[config.mk]
export PLATFORM = ihp-sg13g2
export DESIGN_NAME = i2s_rx
export DESIGN_NICKNAME = d
export VERILOG_FILES = /design/src/rtl/i2s_rx.sv
export SDC_FILE = /design/constraint.sdc
export NUM_CORES = 1
export LEC_CHECK = 0
export BUFFER_PORTS_ARGS = -buffer_cell sg13g2_buf_2
export CAP_MARGIN = 20
export CELL_PAD_IN_SITES_DETAIL_PLACEMENT = 0
export CELL_PAD_IN_SITES_GLOBAL_PLACEMENT = 2
export CORE_MARGIN = 20
export CORE_UTILIZATION = 35
export DETAILED_ROUTE_END_ITERATION = 10
export PLACE_DENSITY_LB_ADDON = 0.2
export SETUP_SLACK_MARGIN = 0.02
export SKIP_CTS_REPAIR_TIMING = 1
export SLEW_MARGIN = 30
export SYNTH_ARGS = -nofsm -noshare
export SYNTH_HDL_FRONTEND = slang
export SYNTH_SLANG_ARGS = --single-unit
[constraint.sdc]
create_clock -name in_clk -period 1.35 [get_ports in_clk]
set_input_delay 0.0675 -clock in_clk [delete_from_list [all_inputs] [get_ports in_clk]]
set_output_delay 0.0675 -clock in_clk [all_outputs]
set_load 0.02 [all_outputs]
[src/rtl/i2s_rx.sv]
// Philips I2S receiver: oversamples BCLK/LRC/DAT on in_clk, deserialises MSB-first slots,
// and reports completed samples, short slots and loss of bit clock.
module i2s_rx #(
    parameter int BPS          = 24,
    parameter int TIMEOUT_CLKS = 256
) (
    input  logic           in_clk,
    input  logic           in_reset,
    input  logic           in_BCLK,
    input  logic           in_LRC,
    input  logic           in_DAT,
    output logic [BPS-1:0] out_sample,
    output logic           out_channel,
    output logic           out_ready,
    output logic           out_frame_error,
    output logic           out_locked
);

    localparam int CW = $clog2(BPS + 1);
    localparam int TW = $clog2(TIMEOUT_CLKS + 1);

    typedef enum logic [1:0] {
        ST_IDLE,
        ST_SHIFT,
        ST_WAIT
    } state_t;

    state_t         r_state;
    logic           r_bclk_m;
    logic           r_bclk_s;
    logic           r_bclk_d;
    logic           r_lrc_m;
    logic           r_lrc_s;
    logic           r_dat_m;
    logic           r_dat_s;
    logic           r_lrc_prev;
    logic           r_slot_ch;
    logic [BPS-2:0] r_shift;
    logic [CW-1:0]  r_cnt;
    logic [TW-1:0]  r_to_cnt;

    logic           w_bclk_rise;
    logic           w_lrc_chg;
    logic           w_last_bit;
    logic           w_timeout;
    logic [BPS-1:0] w_shifted;

    assign w_bclk_rise = r_bclk_s & ~r_bclk_d;
    assign w_lrc_chg   = r_lrc_s != r_lrc_prev;
    assign w_last_bit  = (r_cnt == CW'(BPS - 1));
    assign w_timeout   = (r_to_cnt == TW'(TIMEOUT_CLKS));
    assign w_shifted   = {r_shift, r_dat_s};

    always_ff @(posedge in_clk) begin
        if (in_reset) begin
            r_state         <= ST_IDLE;
            r_bclk_m        <= 1'b0;
            r_bclk_s        <= 1'b0;
            r_bclk_d        <= 1'b0;
            r_lrc_m         <= 1'b0;
            r_lrc_s         <= 1'b0;
            r_dat_m         <= 1'b0;
            r_dat_s         <= 1'b0;
            r_lrc_prev      <= 1'b0;
            r_slot_ch       <= 1'b0;
            r_shift         <= '0;
            r_cnt           <= '0;
            r_to_cnt        <= '0;
            out_sample      <= '0;
            out_channel     <= 1'b0;
            out_ready       <= 1'b0;
            out_frame_error <= 1'b0;
            out_locked      <= 1'b0;
        end else begin
            r_bclk_m        <= in_BCLK;
            r_bclk_s        <= r_bclk_m;
            r_bclk_d        <= r_bclk_s;
            r_lrc_m         <= in_LRC;
            r_lrc_s         <= r_lrc_m;
            r_dat_m         <= in_DAT;
            r_dat_s         <= r_dat_m;
            out_ready       <= 1'b0;
            out_frame_error <= 1'b0;
            out_locked      <= (r_state == ST_SHIFT) || (r_state == ST_WAIT);

            if (w_bclk_rise) begin
                r_to_cnt   <= '0;
                r_lrc_prev <= r_lrc_s;
                case (r_state)
                    ST_IDLE: begin
                        if (w_lrc_chg) begin
                            r_state   <= ST_SHIFT;
                            r_cnt     <= '0;
                            r_slot_ch <= r_lrc_s;
                        end
                    end
                    ST_SHIFT: begin
                        r_shift <= w_shifted[BPS-2:0];
                        r_cnt   <= r_cnt + 1'b1;
                        if (w_last_bit) begin
                            out_sample  <= w_shifted;
                            out_channel <= r_slot_ch;
                            out_ready   <= 1'b1;
                        end
                        // The LRC edge arrives with the slot's final bit, so an exact
                        // BPS-bit slot completes and restarts on the same edge.
                        if (w_lrc_chg) begin
                            out_frame_error <= ~w_last_bit;
                            r_state         <= ST_SHIFT;
                            r_cnt           <= '0;
                            r_slot_ch       <= r_lrc_s;
                        end else if (w_last_bit) begin
                            r_state <= ST_WAIT;
                        end
                    end
                    ST_WAIT: begin
                        if (w_lrc_chg) begin
                            r_state   <= ST_SHIFT;
                            r_cnt     <= '0;
                            r_slot_ch <= r_lrc_s;
                        end
                    end
                    default: r_state <= ST_IDLE;
                endcase
            end else if (w_timeout) begin
                r_state <= ST_IDLE;
                r_cnt   <= '0;
            end else begin
                r_to_cnt <= r_to_cnt + 1'b1;
            end
        end
    end

endmodule
==> results of run 1 <==
routing by layer:
metal / GRT usage (%) / routed length (um) / vias to the layer above
Metal1: - / - / 1367
Metal2: 12.3 / 5260 / 996
Metal3: 7.13 / 4010 / 2
Metal4: 0 / 23 / 0
Metal5: 0 / 0 / -
sequential cells by signal (all words and copies together) (netlist names), 2 cells and up:
signal      count
out_sample     24
r_shift        23
r_to_cnt        9
r_cnt           5
r_state         2
synthesized netlist by cell type (all sizes together) (4+ instances only):
library cell	n
inv	28
buf	15
nand2	80
nor2	20
xnor2	6
nand2b	6
nor2b	10
nor3	4
o21ai	33
a21oi	34
xor2	5
dfrbpq	76
how the worst min path moves through the flow:
stage	from	end	slack, ns	cells past startpoint
floorplan	in_BCLK	r_bclk_m	0.16	1
global placement	in_LRC	r_lrc_m	0.22	2
detailed placement	in_LRC	r_lrc_m	0.22	2
CTS	in_BCLK	r_bclk_m	-0.13	2
global route	in_reset	r_shift[13]	0.06	3
finish	in_reset	r_shift[9]	0.08	3
area by class of cell:
type / count / share of cell area [%]
tie: 76 / 7.47
multi-input combinational: 218 / 26.4
sequential: 76 / 50.4
inverter: 28 / 2.06
clock inverter: 4 / 0.295
timing repair buffer: 65 / 8.03
clock buffer: 17 / 5.30
placed cells by master (no fill, tap or decap):
cell / Yosys / final
a21oi_1: 34 / 34
a22oi_1: 1 / 1
and2_1: 1 / 1
and3_1: 1 / 1
and3_2: 1 / 1
and4_1: 1 / 1
buf_1: 8 / 24
buf_2: 0 / 35
buf_4: 1 / 3
buf_8: 6 / 17
dfrbpq_1: 76 / 76
dlygate4sd3_1: 0 / 3
inv_1: 28 / 32
mux2_1: 2 / 2
nand2_1: 71 / 71
nand2_2: 9 / 9
nand2b_1: 6 / 6
nand3_1: 3 / 3
nand3b_1: 3 / 3
nand4_1: 3 / 3
nor2_1: 20 / 20
nor2b_1: 9 / 9
nor2b_2: 1 / 1
nor3_1: 3 / 3
nor3_2: 1 / 1
nor4_1: 3 / 3
o21ai_1: 33 / 33
or2_1: 1 / 1
tiehi: 1 / 76
xnor2_1: 6 / 6
xor2_1: 5 / 5
power by group through the flow:
stage	Clock [mW]	Combinational, mW	Sequential [mW]
after global placement	0	0.0855	3.10
final	1.49	0.0923	3.07
after CTS	1.54	0.0858	3.07
after global routing	1.64	0.108	3.07
after detailed placement	0	0.0856	3.10
after floorplan	0	0.0719	3.10
through the flow:
stage                     power (mW)  worst slack, ns  std cells
after floorplan                 3.17            0.235        413
after global placement          3.19            0.198        460
after detailed placement        3.19            0.159        460
after CTS                       4.70            0.133        481
after global routing            4.81           0.0294        484
final                           4.65            0.143        484
cell families (layout without fill, tap and decap cells):
family | after synthesis | count (layout)
flip-flops | 76 | 76
AND/OR/NAND/NOR | 137 | 137
other | 1 | 76
buffers and inverters | 43 | 114
XOR/XNOR | 11 | 11
AO/OA/AOI/OAI | 68 | 68
multiplexers | 2 | 2
tightest hold or removal path, delay by kind of cell:
kind	cells	cell delay, ns
buf+inv	2	0.25
compound gates	1	0.05
==> impl_metrics.env, run 1 <==
export IMPL_overflow=0
export IMPL_synthMuxAreaShare_pct=0.600
export IMPL_stdcell_area_sq_um=7390
export IMPL_place_hpwl_um=7030
export IMPL_peakVddDrop_uv=7920
export IMPL_fp_dieArea_sq_um=29400
export IMPL_global_route_wire_length_before_repair_um=15300
export IMPL_yosys_cell_types_count=29
export IMPL_share_of_the_synthesized_netlist_area_taken_by_xor_and_xnor_gates_pct=2.64
export IMPL_post_route_cells_drive_above_1_share_pct=13.8
export IMPL_drt_wirelength_per_cell_um=19.2
export IMPL_fillers=1057
export IMPL_worstPathCellList="nor2b_1, nand2_1, nor3_2, buf_8, buf_4, nand2_1, o21ai_1"
export IMPL_vias_per_cell=4.89
export IMPL_setup_worst_path_end="out_sample[17]"
export IMPL_clk_pin_slew_worst_setup_hold_paths_ns=0.03
export IMPL_r2r_slack_ns=0.14
export IMPL_finalSetupViolCount=0
export IMPL_worst_path_dominant_cell_family="simple AND/OR/NAND/NOR gates"
export IMPL_status="complete, but fails checks"
export IMPL_taps=0
export IMPL_combinational_family_with_the_most_area_after_synthesis="simple AND/OR/NAND/NOR gates"
export IMPL_insertedDiodeCount=0
export IMPL_inserted_clock_buffers=17
export IMPL_max_slew_margin_rel_pct=88.3
export IMPL_comb_power_share_pct=2.0
export IMPL_clock_tree_htree_level_count=4
export IMPL_finalHoldViolations=0
export IMPL_finalWorstPathRequiredPeriod_ns=1.21
export IMPL_hold_slack_ns=0.0782
export IMPL_worst_skew_pair_late_latency_ns=0.34
export IMPL_crit_path_start_kind="flop"
export IMPL_gp_routability_congestion=0.471
export IMPL_detail_route_drc_violations=0
export IMPL_power_report_internal_total_mw=3.99
export IMPL_power_frac_clock_pct=31.9
export IMPL_critPathMaxStageDelay_ns=0.25
export IMPL_min_period_over_period_pct=89.4
export IMPL_cap_viol_max_count=0
export IMPL_largest_net_degree_at_the_start_of_global_routing=17
export IMPL_arrival_time_at_the_worst_endpoint_ns=1.41
export IMPL_clock_tree_from_tritoncts="done"
export IMPL_area_growth_syn_to_layout_pct=22.1
export IMPL_synth_simple_gate_area_share_pct=18.8
export IMPL_power_frac_seq_pct=66.1
export IMPL_cp_startpoint="r_state[0]"
export IMPL_first_global_vias=2503
export IMPL_first_pass_iters=4
export IMPL_power_leakage_nw=614
export IMPL_fanout_violations=1
export IMPL_critical_path_endpoint_type="flop"
export IMPL_critical_path_buf_inv_count=2
export IMPL_multi_input_area_sq_um=1950
export IMPL_dominantRegCellSynth="dfrbpq_1"
export IMPL_x_dimension_of_the_die_um=171
export IMPL_coreArea_sq_um=16800
export IMPL_seq_area_frac_synth_pct=61.5
export IMPL_power_per_cell_area_nw_per_um2=629
export IMPL_yosys_warnings=1
export IMPL_worst_pin_slew_ns=0.293
export IMPL_synth_top_area_share_pct=61.5
export IMPL_port_buffer_count=32
export IMPL_totalWireLength_um=9290
export IMPL_clock_skew_ns=0.00701
export IMPL_worst_flop_to_flop_path_endpoint="out_sample[17]"
export IMPL_net_switching_power_uw=655
export IMPL_path_depth=7
export IMPL_r2r_cells=7
export IMPL_postSynthCellCount=338
export IMPL_final_max_slew_violation_count=0
export IMPL_min_delay_path_class="input pin to flop"
export IMPL_ff_latch_area_sq_um=3720
export IMPL_critPathKind="flop to flop"
export IMPL_cp_slowest_cell="dfrbpq_1"
export IMPL_clk_path_buf_depth=2
export IMPL_finish_net_count=487
export IMPL_die_boundary_height_um=171
export IMPL_synth_cell_area_sq_um=6050
export IMPL_cp_common_cell="nand2_1"
export IMPL_compound_gate_fraction_of_synth_area_pct=10.2
export IMPL_crit_path_max_fanout=8
export IMPL_synth_largest_area_cell="dfrbpq_1"
export IMPL_postSynthRegisterBits=76
export IMPL_critPathRequiredTime_ns=1.55
export IMPL_clock_tree_root_cell="buf_4"
export IMPL_num_vias=2365
export IMPL_total_number_of_clock_tree_sinks=76
export IMPL_place_area_sq_um=6930
export IMPL_violated_checks="max-fanout violations"
export IMPL_post_synth_cell_area_avg_sq_um=17.9
export IMPL_final_setup_tns_ns=0
export IMPL_share_of_total_power_consumed_by_net_switching_pct=14.1
export IMPL_rr_startpoint="r_state[0]"
export IMPL_track_usage_pct=4.70
export IMPL_placementRows=34
export IMPL_drt_iter0_markers=78
export IMPL_initial_antenna_violation_count=0
export IMPL_fmax_mhz=829
export IMPL_unrepaired_setup_endpoints_after_global_routing="no"
export IMPL_start_util_pct=35.9
export IMPL_io_pins=33
export IMPL_yosys_top_cells_area="dfrbpq_1 (62%), nand2_1 (8.5%), a21oi_1 (5.1%)"
export IMPL_ant_nets=0
export IMPL_final_util_pct=43.9
Power figures use the tool's default switching activity.
==> run 2: changes to the inputs <==
--- a/config.mk
+++ b/config.mk
@@ -12,6 +12,7 @@
 export CORE_MARGIN = 20
 export CORE_UTILIZATION = 35
 export DETAILED_ROUTE_END_ITERATION = 10
+export GPL_TIMING_DRIVEN = 0
 export PLACE_DENSITY_LB_ADDON = 0.2
 export SETUP_SLACK_MARGIN = 0.02
 export SKIP_CTS_REPAIR_TIMING = 1
==> run 2 against run 1 <==
- the run still ends with max-fanout violations unresolved
- total power rose by 0.55%
- sequential cell count did not move
- utilization rose by 1.2 points
- clock power barely moved
- global-route usage barely moved
- sequential share of layout area fell by 1.3 points
- via count rose by 3.0%
- combinational power rose by 16%
- die area did not move
- register-to-register slack got worse by 0.06 ns
- sequential power barely moved
- design area rose by 2.8%
- highest routed layer unchanged
==> impl_metrics.env, run 2 (synthesized netlist as in run 1, its figures left out) <==
export IMPL_drt_iter0_markers=97
export IMPL_unrepaired_setup_endpoints_after_global_routing="yes"
export IMPL_finalSetupViolCount=0
export IMPL_cap_viol_max_count=0
export IMPL_violated_checks="max-fanout violations"
export IMPL_total_number_of_clock_tree_sinks=76
export IMPL_place_hpwl_um=7230
export IMPL_fillers=1022
export IMPL_multi_input_area_sq_um=1970
export IMPL_first_global_vias=2461
export IMPL_clock_tree_root_cell="buf_4"
export IMPL_metal4_length_um=35
export IMPL_finish_net_count=497
export IMPL_num_vias=2436
export IMPL_finalHoldViolations=0
export IMPL_area_growth_syn_to_layout_pct=25.5
export IMPL_peakVddDrop_uv=12500
export IMPL_inserted_clock_buffers=17
export IMPL_clock_skew_ns=0.00265
export IMPL_coreArea_sq_um=16800
export IMPL_clk_pin_slew_worst_setup_hold_paths_ns=0.03
export IMPL_taps=0
export IMPL_critPathRequiredTime_ns=1.55
export IMPL_final_max_slew_violation_count=0
export IMPL_min_period_over_period_pct=94.2
export IMPL_layout_commonest_cell="tiehi"
export IMPL_totalWireLength_um=9730
export IMPL_critical_path_endpoint_type="flop"
export IMPL_x_dimension_of_the_die_um=171
export IMPL_clk_path_buf_depth=2
export IMPL_finalWorstPathRequiredPeriod_ns=1.27
export IMPL_power_leakage_nw=608
export IMPL_die_boundary_height_um=171
export IMPL_initial_antenna_violation_count=0
export IMPL_reg_top3="out_sample: 24 flops, r_shift: 23 flops, r_to_cnt: 9 flops"
export IMPL_largest_reg_flops=24
export IMPL_first_pass_iters=4
export IMPL_min_delay_path_class="input pin to flop"
export IMPL_vias_per_cell=4.93
export IMPL_overflow=0
export IMPL_final_util_pct=45.1
export IMPL_drt_metal2_wl_um=5610
export IMPL_port_buffer_count=32
export IMPL_largest_net_degree_at_the_start_of_global_routing=17
export IMPL_worst_pin_slew_ns=0.332
export IMPL_track_usage_pct=4.70
export IMPL_fmax_mhz=787
export IMPL_dr_wl_metal3_um=4080
export IMPL_fanout_violations=1
export IMPL_detail_route_drc_violations=0
export IMPL_crit_path_max_fanout=8
export IMPL_final_instance_count_excl_fill=494
export IMPL_global_route_wire_length_before_repair_um=15300
export IMPL_mostFrequentLayoutCells="tiehi (76), dfrbpq_1 (73), nand2_1 (70)"
export IMPL_placementRows=34
export IMPL_worst_skew_pair_late_latency_ns=0.33
export IMPL_largest_register="out_sample"
export IMPL_insertedDiodeCount=0
export IMPL_gp_routability_congestion=0.475
export IMPL_clock_tree_from_tritoncts="done"
export IMPL_final_setup_tns_ns=0
export IMPL_ff_latch_area_sq_um=3730
export IMPL_post_route_cells_drive_above_1_share_pct=16.8
export IMPL_status="complete, but fails checks"
export IMPL_max_slew_margin_rel_pct=86.8
export IMPL_clock_tree_htree_level_count=4
export IMPL_drt_wirelength_per_cell_um=19.7
export IMPL_fp_dieArea_sq_um=29400
export IMPL_ant_nets=0
export IMPL_dp_cells=459
export IMPL_arrival_time_at_the_worst_endpoint_ns=1.47
export IMPL_io_pins=33
export IMPL_crit_path_start_kind="flop"
export IMPL_start_util_pct=35.9
export IMPL_critPathKind="flop to flop"
export IMPL_power_per_cell_area_nw_per_um2=615
[run 2: cell count changes in the layout (fill, tap and decap cells not counted), moves of 2 or more]
cell and change:
buf_4 +5, buf_8 +5, dfrbpq_1 -3, dfrbpq_2 +3, nor2_1 -2, nor2_2 +2
[run 2: metal layers]
layer | vias up | track usage [%] | part of all wire [%]
Metal5 | - | 0 | 0
Metal3 | 11 | 7.27 | 42
Metal1 | 1391 | - | -
Metal2 | 1034 | 12.1 | 58
Metal4 | 0 | 0 | 0.36
[run 2: stage by stage]
step                      setup WS, ns  power (mW)  instance area (sq um)  hold WS, ns
after floorplan                  0.235        3.17                   6600        0.158
after global placement          0.0204        3.19                   6890        0.222
after detailed placement        -0.389        3.20                   6990        0.222
after CTS                       -0.406        4.72                   7400       -0.127
after global routing           -0.0118        4.82                   7600       0.0449
final                           0.0787        4.68                   7600       0.0585
[run 2: cell type report]
type	count	area share, %
multi-input cells	218	25.9
clock buffers	17	5.16
inverters	28	2.01
repair buffers	60	7.48
clock inverters	4	0.287
plain buffers	15	2.82
tie cells	76	7.26
flip-flops and latches	76	49.1
[run 2: path summary, 6_finish.rpt]
| check | start | to | slack (ns) | cells after the start |
|---|---|---|---|---|
| max reg2reg | r_cnt[2] | out_sample[21] | 0.08 | 10 |
| min reg2reg | r_lrc_m | r_lrc_s | 0.26 | 1 |
| min | in_reset | r_shift[19] | 0.06 | 4 |
| max | r_cnt[2] | out_sample[21] | 0.08 | 10 |
[run 2: worst max-delay path, stage by stage (launching register included)]
cell and delay, ns:
dfrbpq_1 0.21, and3_2 0.18, nand3b_1 0.09, buf_4 0.10
buf_1 0.07, nor3_2 0.09, buf_2 0.11, buf_8 0.07
buf_4 0.12, nand2_2 0.06, o21ai_1 0.04
[run 2: power breakdown]
part | internal [mW] | switching, mW
combinational | 0.0416 | 0.0655
sequential | 3.06 | 0.00885
clock | 0.900 | 0.595
total | 4.01 | 0.669
==> run 3: changes to the inputs <==
--- a/config.mk
+++ b/config.mk
@@ -10,7 +10,7 @@
 export CELL_PAD_IN_SITES_DETAIL_PLACEMENT = 0
 export CELL_PAD_IN_SITES_GLOBAL_PLACEMENT = 2
 export CORE_MARGIN = 20
-export CORE_UTILIZATION = 35
+export CORE_UTILIZATION = 36
 export DETAILED_ROUTE_END_ITERATION = 10
 export GPL_TIMING_DRIVEN = 0
 export PLACE_DENSITY_LB_ADDON = 0.2
==> constraint.sdc (replaced) <==
create_clock -name in_clk -period 1 [get_ports in_clk]
set_input_delay 0.05 -clock in_clk [delete_from_list [all_inputs] [get_ports in_clk]]
set_output_delay 0.05 -clock in_clk [all_outputs]
set_load 0.02 [all_outputs]
==> run 3 against run 2 <==
- the flow finishes with violations (max-fanout violations, negative setup slack)
- clock skew up 0.0013 ns
- die area down 2.1%
- sequential power rose by 35%
- global-route usage increased by 0.11 points
==> impl_metrics.env, run 3 (synthesized netlist as in run 1, its figures left out) <==
export IMPL_crit_path_max_fanout=8
export IMPL_clock_skew_ns=0.00394
export IMPL_place_hpwl_um=7030
export IMPL_min_delay_path_class="input pin to flop"
export IMPL_clock_tree_root_cell="buf_4"
export IMPL_worst_pin_slew_ns=0.224
export IMPL_share_of_total_power_consumed_by_net_switching_pct=14.8
export IMPL_min_period_over_period_pct=123
export IMPL_net_switching_power_uw=967
export IMPL_fanout_violations=1
export IMPL_critPathRequiredTime_ns=1.21
export IMPL_violated_checks="max-fanout violations, negative setup slack"
export IMPL_overflow=0
export IMPL_comb_power_share_pct=2.9
export IMPL_critical_path_endpoint_type="flop"
export IMPL_largest_register="out_sample"
export IMPL_fp_dieArea_sq_um=28800
export IMPL_cp_startpoint="r_cnt[0]"
export IMPL_reg_top3="out_sample: 24 flops, r_shift: 23 flops, r_to_cnt: 9 flops"
export IMPL_post_route_worst_setup_slack_ns=-0.226
export IMPL_finalHoldViolations=0
export IMPL_placementRows=33
export IMPL_status="complete, but fails checks"
export IMPL_post_route_cells_drive_above_1_share_pct=27.8
export IMPL_worst_path_dominant_cell_family="simple AND/OR/NAND/NOR gates"
export IMPL_gp_routability_congestion=0.471
export IMPL_drt_iter0_markers=66
export IMPL_area_growth_syn_to_layout_pct=41.3
export IMPL_finalSetupViolCount=32
export IMPL_metal4_length_um=68
export IMPL_clock_tree_from_tritoncts="done"
export IMPL_drt_metal2_wl_um=6040
export IMPL_arrival_time_at_the_worst_endpoint_ns=1.43
export IMPL_final_setup_tns_ns=-5.14
export IMPL_clk_pin_slew_worst_setup_hold_paths_ns=0.03
export IMPL_dp_cells=459
export IMPL_track_usage_pct=4.81
export IMPL_critPathKind="flop to flop"
export IMPL_unrepaired_setup_endpoints_after_global_routing="yes"
export IMPL_rr_startpoint="r_cnt[0]"
export IMPL_totalWireLength_um=10400
export IMPL_peakVddDrop_uv=10600
export IMPL_worstPathCellList="and3_2, nand3b_1, buf_1, nor3_2, buf_8, buf_8, buf_16, nand2_2, o21ai_1"
export IMPL_finalWorstPathRequiredPeriod_ns=1.23
export IMPL_taps=0
export IMPL_final_instance_count_excl_fill=532
export IMPL_start_util_pct=37.6
export IMPL_power_per_cell_area_nw_per_um2=763
export IMPL_critPathMaxStageDelay_ns=0.20
export IMPL_max_slew_margin_rel_pct=91.1
export IMPL_total_number_of_clock_tree_sinks=76
export IMPL_cap_viol_max_count=0
export IMPL_die_boundary_height_um=170
export IMPL_insertedDiodeCount=0
export IMPL_final_max_slew_violation_count=0
export IMPL_timing_hold_worst_start="in_reset"
export IMPL_power_frac_seq_pct=63.6
export IMPL_power_mw=6.52
export IMPL_coreArea_sq_um=16100
export IMPL_fmax_mhz=816
export IMPL_clock_tree_htree_level_count=4
export IMPL_crit_path_start_kind="flop"
export IMPL_largest_net_degree_at_the_start_of_global_routing=17
export IMPL_initial_antenna_violation_count=0
export IMPL_critical_path_buf_inv_count=4
export IMPL_cp_slowest_cell="dfrbpq_2"
export IMPL_x_dimension_of_the_die_um=170
export IMPL_finish_net_count=525
export IMPL_clk_path_buf_depth=2
export IMPL_num_vias=2556
export IMPL_largest_reg_flops=24
export IMPL_global_route_wire_length_before_repair_um=15200
export IMPL_power_report_internal_total_mw=5.56
export IMPL_drt_wirelength_per_cell_um=19.5
export IMPL_first_pass_iters=4
export IMPL_dr_wl_metal3_um=4240
export IMPL_layout_commonest_cell="tiehi"
export IMPL_cp_common_cell="buf_8"
export IMPL_ant_nets=0
export IMPL_power_frac_clock_pct=33.5
export IMPL_final_util_pct=53.1
export IMPL_inserted_clock_buffers=17
export IMPL_mostFrequentLayoutCells="tiehi (76), dfrbpq_1 (63), buf_1 (54)"
export IMPL_vias_per_cell=4.80
export IMPL_detail_route_drc_violations=0
export IMPL_power_leakage_nw=522
export IMPL_port_buffer_count=32
export IMPL_io_pins=33
export IMPL_worst_skew_pair_late_latency_ns=0.33
export IMPL_first_global_vias=2533
## run 3: per-layer routing
| layer | part of all wire (%) | track usage, % |
|---|---|---|
| Metal2 | 58 | 12.1 |
| Metal3 | 41 | 7.63 |
| Metal4 | 0.66 | 0 |
| Metal5 | 0 | 0 |
## run 3: layout make-up
| type | instances | area (sq um) |
|---|---|---|
| flip-flops and latches | 76 | 3750 |
| clock inverters | 4 | 21.8 |
| multi-input cells | 218 | 2190 |
| repair buffers | 88 | 1050 |
| clock buffers | 27 | 464 |
| plain buffers | 15 | 381 |
| fillers | 922 | 7560 |
| tie cells | 76 | 552 |
| inverters | 28 | 152 |
## run 3: per-stage QoR
step                      hold slack, ns  setup slack (ns)  instance area, sq um
after CTS                         -0.155            -0.692                  7530
after detailed placement           0.204            -0.673                  7040
after floorplan                    0.140           -0.0733                  6650
final                             0.0291            -0.226                  8550
after global placement             0.204            -0.311                  6940
after global routing              0.0220            -0.306                  8550
## run 3: path summary, 6_finish.rpt
path	cells after the start	slack [ns]	endpoint
max	9	-0.23	out_sample[19]
min	4	0.03	r_cnt[0]
max reg2reg	9	-0.23	out_sample[19]
min reg2reg	1	0.26	r_lrc_s
## run 3: worst register-to-register path, stage by stage (launching register included)
cell      delay (ns)
dfrbpq_2        0.20
and3_2          0.16
nand3b_1        0.16
buf_1           0.12
nor3_2          0.12
buf_8           0.12
buf_8           0.08
buf_16          0.07
nand2_2         0.04
o21ai_1         0.04
## run 3: power by group through the flow
stage,Sequential (mW),Combinational (mW),Clock (mW)
6_report,4.15,0.187,2.18
5_1_grt,4.15,0.209,2.37
4_1_cts,4.15,0.131,2.25
3_5_place_dp,4.19,0.130,0
3_3_place_gp,4.19,0.122,0
2_1_floorplan,4.19,0.0974,0
